[src/rtl/asp_stage3_ctrl.sv]
// ---------------------------------------------------------------------------
// asp_stage3_ctrl
// Stage-3 dispatch controller. Accepts one decoded transaction from the
// stage-3 registers, routes it either to the network (clean TX) or back to
// the host (RX payloads and every error class), and keeps saturating
// statistics counters for completed network frames and error events.
// All outputs come straight from flops.
// ---------------------------------------------------------------------------
module asp_stage3_ctrl #(
    parameter int data_size = 32,
    parameter int tag_size  = 8,
    parameter int cnt_size  = 16
) (
    input  logic                          clk,
    input  logic                          reset,
    input  logic                          in_valid,
    output logic                          in_ready,
    input  logic [1:0]                    opcode,
    input  logic                          soft_error,
    input  logic                          tag_match,
    input  logic [data_size-1:0]          rx_data,
    input  logic [data_size-1:0]          tx_data,
    input  logic [data_size+tag_size-1:0] tx_data_plus_tag,
    output logic                          net_valid,
    input  logic                          net_ready,
    output logic [data_size+tag_size-1:0] net_data,
    output logic                          host_valid,
    input  logic                          host_ready,
    output logic [data_size-1:0]          host_data,
    output logic [1:0]                    host_status,
    input  logic                          cnt_clear,
    output logic [cnt_size-1:0]           tx_count,
    output logic [cnt_size-1:0]           err_count
);

    typedef enum logic [1:0] {
        ST_IDLE      = 2'd0,
        ST_SEND_NET  = 2'd1,
        ST_SEND_HOST = 2'd2
    } state_t;

    localparam logic [1:0] OP_NOP = 2'b00;
    localparam logic [1:0] OP_TX  = 2'b01;
    localparam logic [1:0] OP_RX  = 2'b10;
    localparam logic [1:0] OP_BAD = 2'b11;

    localparam logic [1:0] STS_RX_OK    = 2'b00;
    localparam logic [1:0] STS_SOFT_ERR = 2'b01;
    localparam logic [1:0] STS_TAG_ERR  = 2'b10;
    localparam logic [1:0] STS_BAD_OP   = 2'b11;

    // Saturating increment: an all-ones counter holds its value.
    function automatic logic [cnt_size-1:0] sat_inc(input logic [cnt_size-1:0] v);
        logic [cnt_size-1:0] r;
        if (&v) begin
            r = v;
        end else begin
            r = v + {{(cnt_size-1){1'b0}}, 1'b1};
        end
        return r;
    endfunction

    state_t                          state_r;
    state_t                          state_nx_s;
    logic                            in_ready_r;
    logic                            net_valid_r;
    logic                            host_valid_r;
    logic [data_size+tag_size-1:0]   net_data_r;
    logic [data_size-1:0]            host_data_r;
    logic [1:0]                      host_status_r;
    logic [cnt_size-1:0]             tx_count_r;
    logic [cnt_size-1:0]             err_count_r;

    logic                            load_net_s;
    logic                            load_host_s;
    logic [data_size-1:0]            host_data_nx_s;
    logic [1:0]                      host_status_nx_s;
    logic                            err_event_s;
    logic                            tx_done_s;

    // Next-state decode, holding-register load strobes and counter events.
    always_comb begin
        state_nx_s       = state_r;
        load_net_s       = 1'b0;
        load_host_s      = 1'b0;
        host_data_nx_s   = {data_size{1'b0}};
        host_status_nx_s = STS_RX_OK;
        err_event_s      = 1'b0;
        tx_done_s        = 1'b0;
        case (state_r)
            ST_IDLE: begin
                // in_ready is high only here, so in_valid alone means acceptance
                if (in_valid) begin
                    case (opcode)
                        OP_NOP: begin
                            state_nx_s = ST_IDLE;
                        end
                        OP_TX: begin
                            if (soft_error) begin
                                state_nx_s       = ST_SEND_HOST;
                                load_host_s      = 1'b1;
                                host_data_nx_s   = tx_data;
                                host_status_nx_s = STS_SOFT_ERR;
                                err_event_s      = 1'b1;
                            end else begin
                                state_nx_s = ST_SEND_NET;
                                load_net_s = 1'b1;
                            end
                        end
                        OP_RX: begin
                            state_nx_s     = ST_SEND_HOST;
                            load_host_s    = 1'b1;
                            host_data_nx_s = rx_data;
                            if (tag_match) begin
                                host_status_nx_s = STS_RX_OK;
                            end else begin
                                host_status_nx_s = STS_TAG_ERR;
                                err_event_s      = 1'b1;
                            end
                        end
                        OP_BAD: begin
                            state_nx_s       = ST_SEND_HOST;
                            load_host_s      = 1'b1;
                            host_data_nx_s   = {data_size{1'b0}};
                            host_status_nx_s = STS_BAD_OP;
                            err_event_s      = 1'b1;
                        end
                        default: begin
                            state_nx_s = ST_IDLE;
                        end
                    endcase
                end else begin
                    state_nx_s = ST_IDLE;
                end
            end
            ST_SEND_NET: begin
                if (net_ready) begin
                    state_nx_s = ST_IDLE;
                    tx_done_s  = 1'b1;
                end else begin
                    state_nx_s = ST_SEND_NET;
                end
            end
            ST_SEND_HOST: begin
                if (host_ready) begin
                    state_nx_s = ST_IDLE;
                end else begin
                    state_nx_s = ST_SEND_HOST;
                end
            end
            default: begin
                // unreachable encoding: recover to a safe idle state
                state_nx_s = ST_IDLE;
            end
        endcase
    end

    // State register plus flopped handshake outputs derived from the next state.
    always_ff @(posedge clk or negedge reset) begin
        if (!reset) begin
            state_r      <= ST_IDLE;
            in_ready_r   <= 1'b1;
            net_valid_r  <= 1'b0;
            host_valid_r <= 1'b0;
        end else begin
            state_r      <= state_nx_s;
            in_ready_r   <= (state_nx_s == ST_IDLE);
            net_valid_r  <= (state_nx_s == ST_SEND_NET);
            host_valid_r <= (state_nx_s == ST_SEND_HOST);
        end
    end

    // Holding registers: loaded only on acceptance, so they stay stable while stalled.
    always_ff @(posedge clk or negedge reset) begin
        if (!reset) begin
            net_data_r    <= {(data_size+tag_size){1'b0}};
            host_data_r   <= {data_size{1'b0}};
            host_status_r <= STS_RX_OK;
        end else begin
            if (load_net_s) begin
                net_data_r <= tx_data_plus_tag;
            end
            if (load_host_s) begin
                host_data_r   <= host_data_nx_s;
                host_status_r <= host_status_nx_s;
            end
        end
    end

    // Statistics counters: synchronous clear dominates, increments saturate.
    always_ff @(posedge clk or negedge reset) begin
        if (!reset) begin
            tx_count_r  <= {cnt_size{1'b0}};
            err_count_r <= {cnt_size{1'b0}};
        end else if (cnt_clear) begin
            tx_count_r  <= {cnt_size{1'b0}};
            err_count_r <= {cnt_size{1'b0}};
        end else begin
            if (tx_done_s) begin
                tx_count_r <= sat_inc(tx_count_r);
            end
            if (err_event_s) begin
                err_count_r <= sat_inc(err_count_r);
            end
        end
    end

    assign in_ready    = in_ready_r;
    assign net_valid   = net_valid_r;
    assign host_valid  = host_valid_r;
    assign net_data    = net_data_r;
    assign host_data   = host_data_r;
    assign host_status = host_status_r;
    assign tx_count    = tx_count_r;
    assign err_count   = err_count_r;

endmodule
[config.mk]
export PLATFORM = ihp-sg13g2
export DESIGN_NAME = asp_stage3_ctrl
export DESIGN_NICKNAME = d
export VERILOG_FILES = /design/src/rtl/asp_stage3_ctrl.sv
export SDC_FILE = /design/constraint.sdc
export NUM_CORES = 1
export LEC_CHECK = 0
export ABC_AREA = 1
export ABC_CLOCK_PERIOD_IN_PS = 2000
export BUFFER_PORTS_ARGS = -buffer_cell sg13g2_buf_2
export CORE_MARGIN = 22
export CORE_UTILIZATION = 50
export DETAILED_ROUTE_END_ITERATION = 12
export HOLD_SLACK_MARGIN = 0.12
export PLACE_DENSITY = 0.91
export REMOVE_ABC_BUFFERS = 1
export SYNTH_ARGS = -nofsm -noshare
export SYNTH_HDL_FRONTEND = slang
export SYNTH_SLANG_ARGS = --single-unit
[constraint.sdc]
create_clock -name clk -period 2 [get_ports clk]
set_input_delay 0.4 -clock clk [delete_from_list [all_inputs] [get_ports clk]]
set_output_delay 0.4 -clock clk [all_outputs]
set_load 0.005 [all_outputs]
==> results of run 1 <==
==> synth_stat cells (2+ instances only) <==
cell type	n
sg13g2_dfrbpq_1	109
sg13g2_nand3_1	34
sg13g2_buf_8	2
sg13g2_nand2_2	6
sg13g2_nand4_1	4
sg13g2_nand2_1	68
sg13g2_and2_1	2
sg13g2_nor3_2	8
sg13g2_buf_1	23
sg13g2_nor2_1	66
sg13g2_nor3_1	26
sg13g2_a21oi_1	38
sg13g2_inv_1	43
sg13g2_a22oi_1	32
sg13g2_inv_2	2
sg13g2_mux2_1	40
sg13g2_o21ai_1	5
==> kinds of logic after synthesis <==
family	after synthesis
compound gates	75
buf+inv	72
flops	109
mux	40
simple gates	217
==> layout make-up <==
cell class	instances	area, sq um	share of cell area
Sequential cell	109	5340	0.454
Multi-Input combinational cell	332	3270	0.278
Timing Repair Buffer	284	2500	0.212
Clock buffer	17	392	0.0333
Inverter	45	249	0.0211
Clock inverter	3	16.3	0.00139
==> metal layers <==
layer   vias to the layer above  part of all wire  track usage
Metal2                     2216              0.56        0.262
Metal4                        0             0.032            0
Metal1                     2365                 -            -
Metal3                      114              0.41        0.140
Metal5                        -                 0            0
==> how the worst min path moves through the flow <==
stage	startpoint	endpoint	slack (ns)	depth (start not counted)
3_5_place_dp	host_data[26]	host_data[26]	0.29	2
5_1_grt	host_ready	host_valid	0.22	2
6_report	host_ready	host_valid	0.23	2
3_3_place_gp	host_data[1]	host_data[1]	0.29	2
2_1_floorplan	host_status[0]	host_status[0]	0.28	2
4_1_cts	host_ready	host_valid	0.21	2
==> timing repair <==
action                     4_1_cts  5_1_grt
setup endpoints to repair        4       19
setup buffers                    1        4
pin swaps                        1        4
gates resized for setup          0        1
==> layout by cell type, fill, tap and decap left out <==
cell             Yosys  final
sg13g2_a22oi_1      32     32
sg13g2_mux2_1       40     40
sg13g2_buf_1        23     57
sg13g2_nor2b_1       1      1
sg13g2_nor3_1       26     26
sg13g2_buf_4         1      3
sg13g2_nand2b_1      1      1
sg13g2_nand2_2       6      6
sg13g2_dfrbpq_1    109    109
sg13g2_o21ai_1       5      5
sg13g2_nor2_1       66     66
sg13g2_nand2_1      68     68
sg13g2_inv_2         2      2
sg13g2_a21oi_1      38     38
sg13g2_and2_1        2      2
sg13g2_or2_1         1      1
sg13g2_inv_1        43     46
sg13g2_buf_2         1    224
sg13g2_buf_8         2     17
sg13g2_nor3_2        8      8
sg13g2_nand3_1      34     34
sg13g2_nand4_1       4      4
==> report_power, final <==
| group | switching [uW] | internal, uW |
|---|---|---|
| Clock | 504 | 608 |
| Combinational | 386 | 474 |
| Sequential | 162 | 3520 |
| Total | 1050 | 4600 |
==> stage by stage <==
stage,util,hold WS (ns),setup TNS [ns],worst slack (ns),area [sq um]
floorplan,-,0.275,-25.68,-0.681,8850
global placement,0.636,0.294,0,0.231,11300
detailed placement,0.636,0.295,-0.0187,-0.0187,11300
CTS,0.660,0.214,0,0.0710,11700
global route,0.661,0.220,-0.120,-0.0594,11800
finish,0.661,0.226,0,0.0942,11800
==> state kept, by name (all words and copies together) (netlist names) <==
name         count
host_status      2
net_data        40
host_valid       1
state_r          1
err_count       16
in_ready         1
tx_count        16
host_data       32
==> metrics.json, run 1 <==
{
  "tap-cell-count": 0,
  "critical_path_cell_count": 12,
  "worstPathArrival_ns": 2.11,
  "outcome": "complete, but fails checks",
  "crit_path_top_delay_cell": "sg13g2_dfrbpq_1",
  "violations": "max-fanout violations",
  "ctsHoldBuffers": 0,
  "ys.flop_type": "sg13g2_dfrbpq_1",
  "floorplan.die.height_microns": 179,
  "via_cell_ratio": 5.94,
  "dr.pass1.iters": 4,
  "ir_worst_vdd_mv": 5.45,
  "via_count_of_the_first_global_routing_pass": 4718,
  "number_of_warning_messages_in_the_yosys_log": 1,
  "tritoncts": "done",
  "r2r.worst_path.cells": 12,
  "worstPathCellList": "nand2_2 > nor3_2 > nand4_1 > nor3_2 > nand3_1 > nor3_2 > nand3_1 > nand2_2 > buf_2 > inv_2 > nand2_1 > nand2_1",
  "antenna_violations_before_repair": 0,
  "layout.nets": 903,
  "syn_inst": 513,
  "cp-startpoint": "err_count[0]",
  "fmaxAchievable_mhz": 525,
  "yosys.area.top_type_share": 0.587,
  "compound_cell_area_share_of_the_yosys_netlist": 0.0811,
  "total_power_uw": 5660,
  "initial_core_util": 0.511,
  "gpl_congestion": 0.609,
  "core_region_area_sq_um": 17800,
  "io-pin-count": 223,
  "regToRegSetupSlack_ns": 0.09,
  "first_iter_violations": 252,
  "clock_skew_ns": 0.00360,
  "wire_length_of_the_first_global_routing_pass_mm": 34.4,
  "largest_net_degree_at_the_start_of_global_routing": 17,
  "number_of_vias_in_the_routed_layout": 4695,
  "share_of_cells_above_drive_strength_1": 0.329,
  "cts_max_level": 4,
  "avgSynthCellArea_sq_um": 17.7,
  "die_x_microns": 179,
  "max_slew.worst_pin.slew_ns": 0.415,
  "synthDistinctLibCells": 22,
  "post_synth_main_area_contributors": "sg13g2_dfrbpq_1 (59%), sg13g2_mux2_1 (8.0%), sg13g2_nand2_1 (5.4%)",
  "global_route.overflow_total": 0,
  "cts.sinks": 109,
  "post_synthesis_share_of_cell_area_spent_on_and_or_nand_and_nor_gates": 0.198,
  "drv.max_cap_violation_count": 0,
  "wl_metal3_mm": 9.56,
  "timing.critical_path.from_type": "flop",
  "critPathRequiredTime_ns": 2.21,
  "avg_wl_per_cell_microns": 29.4,
  "tritoncts.num_buffers": 17,
  "setup.worst_path.class": "reg2reg",
  "place.detailed.instances": 765,
  "critical_path.max_fanout": 8,
  "synthMuxAreaShare": 0.0798,
  "antenna_cells": 0,
  "post-route-period-util": 0.953,
  "place.port_buffers": 222,
  "layout_overhead_on_the_synthesized_area_pct": 29.4,
  "critical_path_buffer_and_inverter_count": 2,
  "ctsLongestPathBuffers": 2,
  "fanout_violations": 1,
  "slowest_delay_ns": 0.24,
  "place.detailed.hpwl_mm": 19.3,
  "fill_cells": 870,
  "final.min_clock_period_ns": 1.91,
  "drt.antenna.violating_nets": 0,
  "timing.rr.end": "err_count[2]",
  "synth_xor_xnor_area_share": 0,
  "yosysSeqAreaShare": 0.587,
  "final-max-slew-violation-count": 0,
  "remaining_drc_errors": 0,
  "postSynthRegisterBits": 109,
  "wl_metal2_mm": 12.9,
  "regToRegStartpoint": "err_count[0]",
  "power-per-cell-area_nw_per_um2": 481,
  "yosysTopAreaCell": "sg13g2_dfrbpq_1",
  "rsz0062_at_grt": "yes",
  "root_buffer": "sg13g2_buf_4",
  "synth_area_sq_um": 9090,
  "leakagePower_uw": 0.454,
  "critical-path-top-cell-by-count": "sg13g2_nor3_2",
  "layoutNonFillerInstCount": 790,
  "cp-endpoint": "err_count[2]",
  "grt_usage": 0.0968,
  "worst_path_dominant_cell_family": "simple AND/OR/NAND/NOR gates",
  "detailroute.wirelength.metal4_microns": 746,
  "cts.reportedPaths.clkPinSlew_ns": 0.04,
  "number_of_hold_violations_in_the_final_report": 0,
  "rows": 35,
  "max_slew_margin": 0.835,
  "synth_comb_area_leader": "simple AND/OR/NAND/NOR gates",
  "critical_path.endpoint_type": "flop",
  "timing.hold.worst.class": "in2reg",
  "finalSetupViolCount": 0,
  "clock_latency_ns": 0.33,
  "route.final.wire_length_mm": 23.2,
  "floorplan.die_area_sq_um": 32000
}
(Power assumes the default switching activity.)
==> run 2: changes to the inputs <==
CELL_PAD_IN_SITES_DETAIL_PLACEMENT = 1   (was default)
CELL_PAD_IN_SITES_GLOBAL_PLACEMENT = 1   (was default)
CORE_UTILIZATION = 38   (was 50)
PLACE_DENSITY = 0.89   (was 0.91)
==> run 2 against run 1 <==
Net effect: the flow still finishes with violations (max-fanout violations); clock power grew 64%; sequential share of layout area fell by 1.5 points; utilization shrank 14 points; critical path type unchanged; global-route usage shrank 1.3 points.
==> metrics.json, run 2 (synthesis results as in run 1) <==
{
  "outcome": {"value": "complete, but fails checks", "change": "unchanged"},
  "violations": {"value": "max-fanout violations", "change": "unchanged"},
  "worstPathArrival": {"value": 2.08, "unit": "ns", "change": "was 2.11 ns"},
  "detailroute.wirelength.metal4": {"value": 397, "unit": "microns", "change": "was 746 microns"},
  "worst_path_dominant_cell_family": {"value": "simple AND/OR/NAND/NOR gates", "change": "unchanged"},
  "comb_power_frac": {"value": 0.137, "change": "was 0.152"},
  "floorplan.die_area": {"value": 39500, "unit": "sq um", "change": "was 32000 sq um"},
  "cts.sinks": {"value": 109, "change": "unchanged"},
  "layout.nets": {"value": 912, "change": "was 903"},
  "finalSetupViolCount": {"value": 0, "change": "unchanged"},
  "place.port_buffers": {"value": 222, "change": "unchanged"},
  "worstPathCellList": {"value": "nand2_2 > nor3_2 > nand4_1 > buf_2 > nor3_2 > nand3_1 > nor3_2 > nand3_1 > nand2_2 > buf_2 > inv_2 > nand2_1 > nand2_1", "change": "was nand2_2 > nor3_2 > nand4_1 > nor3_2 > nand3_1 > nor3_2 > nand3_1 > nand2_2 > buf_2 > inv_2 > nand2_1 > nand2_1"},
  "critical-path-top-cell-by-count": {"value": "sg13g2_nor3_2", "change": "unchanged"},
  "cts-resized-gates": {"value": 0, "change": "unchanged"},
  "root_buffer": {"value": "sg13g2_buf_8", "change": "was sg13g2_buf_4"},
  "fill_cells": {"value": 1613, "change": "was 870"},
  "final-seq-area": {"value": 5340, "unit": "sq um", "change": "unchanged"},
  "antenna_violations_before_repair": {"value": 0, "change": "unchanged"},
  "critPathRequiredTime": {"value": 2.18, "unit": "ns", "change": "was 2.21 ns"},
  "remaining_drc_errors": {"value": 0, "change": "unchanged"},
  "tritoncts": {"value": "done", "change": "unchanged"},
  "clock_skew": {"value": 0.0186, "unit": "ns", "change": "was 0.00360 ns"},
  "highest_metal_used": {"value": "Metal4", "change": "unchanged"},
  "tap-cell-count": {"value": 0, "change": "unchanged"},
  "leakagePower": {"value": 0.697, "unit": "uW", "change": "was 0.454 uW"},
  "number_of_hold_violations_in_the_final_report": {"value": 0, "change": "unchanged"},
  "power-per-cell-area": {"value": 525, "unit": "nW/um^2", "change": "was 481 nW/um^2"},
  "post-route-period-util": {"value": 0.951, "change": "was 0.953"},
  "cts.reportedPaths.clkPinSlew": {"value": 0.03, "unit": "ns", "change": "was 0.04 ns"},
  "largest_reg_flops": {"value": 40, "change": "unchanged"},
  "setup.worst_path.class": {"value": "reg2reg", "change": "unchanged"},
  "p_sw": {"value": 1180, "unit": "uW", "change": "was 1050 uW"},
  "gpl_congestion": {"value": 0.615, "change": "was 0.609"},
  "fmaxAchievable": {"value": 526, "unit": "MHz", "change": "was 525 MHz"},
  "via_count_of_the_first_global_routing_pass": {"value": 4962, "change": "was 4718"},
  "crit_path_top_delay_cell": {"value": "sg13g2_dfrbpq_1", "change": "unchanged"},
  "grt_usage": {"value": 0.0835, "change": "was 0.0968"},
  "slowest_delay": {"value": 0.23, "unit": "ns", "change": "was 0.24 ns"},
  "share_of_cells_above_drive_strength_1": {"value": 0.328, "change": "was 0.329"},
  "cell_internal_pwr": {"value": 5200, "unit": "uW", "change": "was 4600 uW"},
  "fanout_violations": {"value": 1, "change": "unchanged"},
  "clock_latency": {"value": 0.31, "unit": "ns", "change": "was 0.33 ns"},
  "final_common_cell": {"value": "sg13g2_buf_2", "change": "unchanged"},
  "final-max-slew-violation-count": {"value": 0, "change": "unchanged"},
  "core_region_area": {"value": 23400, "unit": "sq um", "change": "was 17800 sq um"},
  "floorplan.die.height": {"value": 199, "unit": "microns", "change": "was 179 microns"},
  "critical_path.endpoint_type": {"value": "flop", "change": "unchanged"},
  "layout_setup_ws": {"value": 0.0985, "unit": "ns", "change": "was 0.0942 ns"},
  "timing.hold.worst.class": {"value": "in2reg", "change": "unchanged"},
  "cts_max_level": {"value": 4, "change": "unchanged"},
  "die_x": {"value": 199, "unit": "microns", "change": "was 179 microns"},
  "layout_overhead_on_the_synthesized_area": {"value": 33.8, "unit": "%", "change": "was 29.4%"},
  "power.share.switching": {"value": 0.185, "change": "was 0.186"},
  "drv.max_cap_violation_count": {"value": 0, "change": "unchanged"},
  "wire_length_of_the_first_global_routing_pass": {"value": 36.7, "unit": "mm", "change": "was 34.4 mm"},
  "tritoncts.num_buffers": {"value": 17, "change": "unchanged"},
  "initial_core_util": {"value": 0.389, "change": "was 0.511"},
  "largest_net_degree_at_the_start_of_global_routing": {"value": 17, "change": "unchanged"},
  "timing.critical_path.from_type": {"value": "flop", "change": "unchanged"},
  "seq_power_share": {"value": 0.578, "change": "was 0.651"},
  "dp_slack": {"value": 0.116, "unit": "ns", "change": "was -0.0187 ns"},
  "setup_tns": {"value": 0, "unit": "ns", "change": "unchanged"},
  "critical_path_buffer_and_inverter_count": {"value": 3, "change": "was 2"},
  "max_slew.worst_pin.slew": {"value": 0.378, "unit": "ns", "change": "was 0.415 ns"},
  "route.final.wire_length": {"value": 25.3, "unit": "mm", "change": "was 23.2 mm"},
  "antenna_cells": {"value": 0, "change": "unchanged"},
  "power.share.clock": {"value": 0.285, "change": "was 0.197"},
  "post-route-util": {"value": 0.521, "change": "was 0.661"},
  "ir_worst_vdd": {"value": 6.10, "unit": "mV", "change": "was 5.45 mV"},
  "max_slew_margin": {"value": 0.849, "change": "was 0.835"},
  "dr.pass1.iters": {"value": 4, "change": "unchanged"},
  "final.min_clock_period": {"value": 1.90, "unit": "ns", "change": "was 1.91 ns"},
  "avg_wl_per_cell": {"value": 31.6, "unit": "microns", "change": "was 29.4 microns"},
  "critical_path.max_fanout": {"value": 8, "change": "unchanged"},
  "place.detailed.hpwl": {"value": 20.7, "unit": "mm", "change": "was 19.3 mm"},
  "number_of_vias_in_the_routed_layout": {"value": 4682, "change": "was 4695"},
  "multi_input_combinational_cell_area": {"value": 3270, "unit": "sq um", "change": "unchanged"},
  "layout.cells.most_common_list": {"value": "sg13g2_buf_2 (228), sg13g2_dfrbpq_1 (109), sg13g2_nand2_1 (68)", "change": "was sg13g2_buf_2 (224), sg13g2_dfrbpq_1 (109), sg13g2_nand2_1 (68)"},
  "via_cell_ratio": {"value": 5.86, "change": "was 5.94"},
  "global_route.overflow_total": {"value": 0, "change": "unchanged"},
  "io-pin-count": {"value": 223, "change": "unchanged"},
  "first_iter_violations": {"value": 231, "change": "was 252"},
  "wl_metal2": {"value": 14.2, "unit": "mm", "change": "was 12.9 mm"},
  "drt.antenna.violating_nets": {"value": 0, "change": "unchanged"},
  "wl_metal3": {"value": 10.7, "unit": "mm", "change": "was 9.56 mm"},
  "ctsLongestPathBuffers": {"value": 2, "change": "unchanged"},
  "rows": {"value": 40, "change": "was 35"}
}
==> run 2: metal layers <==
metal / global-route usage / vias up
Metal5: 0 / -
Metal4: 0 / 0
Metal3: 0.126 / 63
Metal2: 0.218 / 2229
Metal1: - / 2390
==> run 2: what timing repair did <==
item                                    4_1_cts  5_1_grt
setup buffers                                 0       13
endpoints found under the setup margin        0       19
hold buffers                                  0        0
==> run 2: power by group through the flow <==
stage | combinational, uW | clock, uW | sequential (uW)
floorplan | 287 | 0 | 3680
global placement | 848 | 0 | 3700
detailed placement | 894 | 0 | 3710
CTS | 891 | 1850 | 3700
global route | 961 | 1930 | 3730
finish | 875 | 1820 | 3690
==> run 2: cell type report <==
class	instances	share of cell area
inverters	45	0.0204
repair buffers	293	0.209
flip-flops and latches	109	0.439
multi-input cells	332	0.268
clock inverters	3	0.00134
clock buffers	17	0.0616
==> run 2: metrics by stage <==
stage | power [uW] | hold WS (ns) | cells | instance area (sq um)
final | 6390 | 0.278 | 799 | 12200
after global routing | 6620 | 0.232 | 799 | 12200
after CTS | 6440 | 0.264 | 786 | 12100
after detailed placement | 4600 | 0.298 | 766 | 11300
after global placement | 4550 | 0.282 | 765 | 11300
after floorplan | 3970 | 0.275 | 486 | 8850
==> run 2: final timing paths <==
check | start | endpoint | slack [ns] | cells after the start
max | err_count[0] | err_count[4] | 0.1 | 13
max in group asynchronous | reset | net_data[4] | 1.13 | 4
max reg2reg | err_count[0] | err_count[4] | 0.1 | 13
min in group asynchronous | reset | net_data[16] | 0.34 | 1
min reg2reg | host_status[1] | host_status[1] | 0.30 | 2
min | host_ready | host_valid | 0.28 | 2
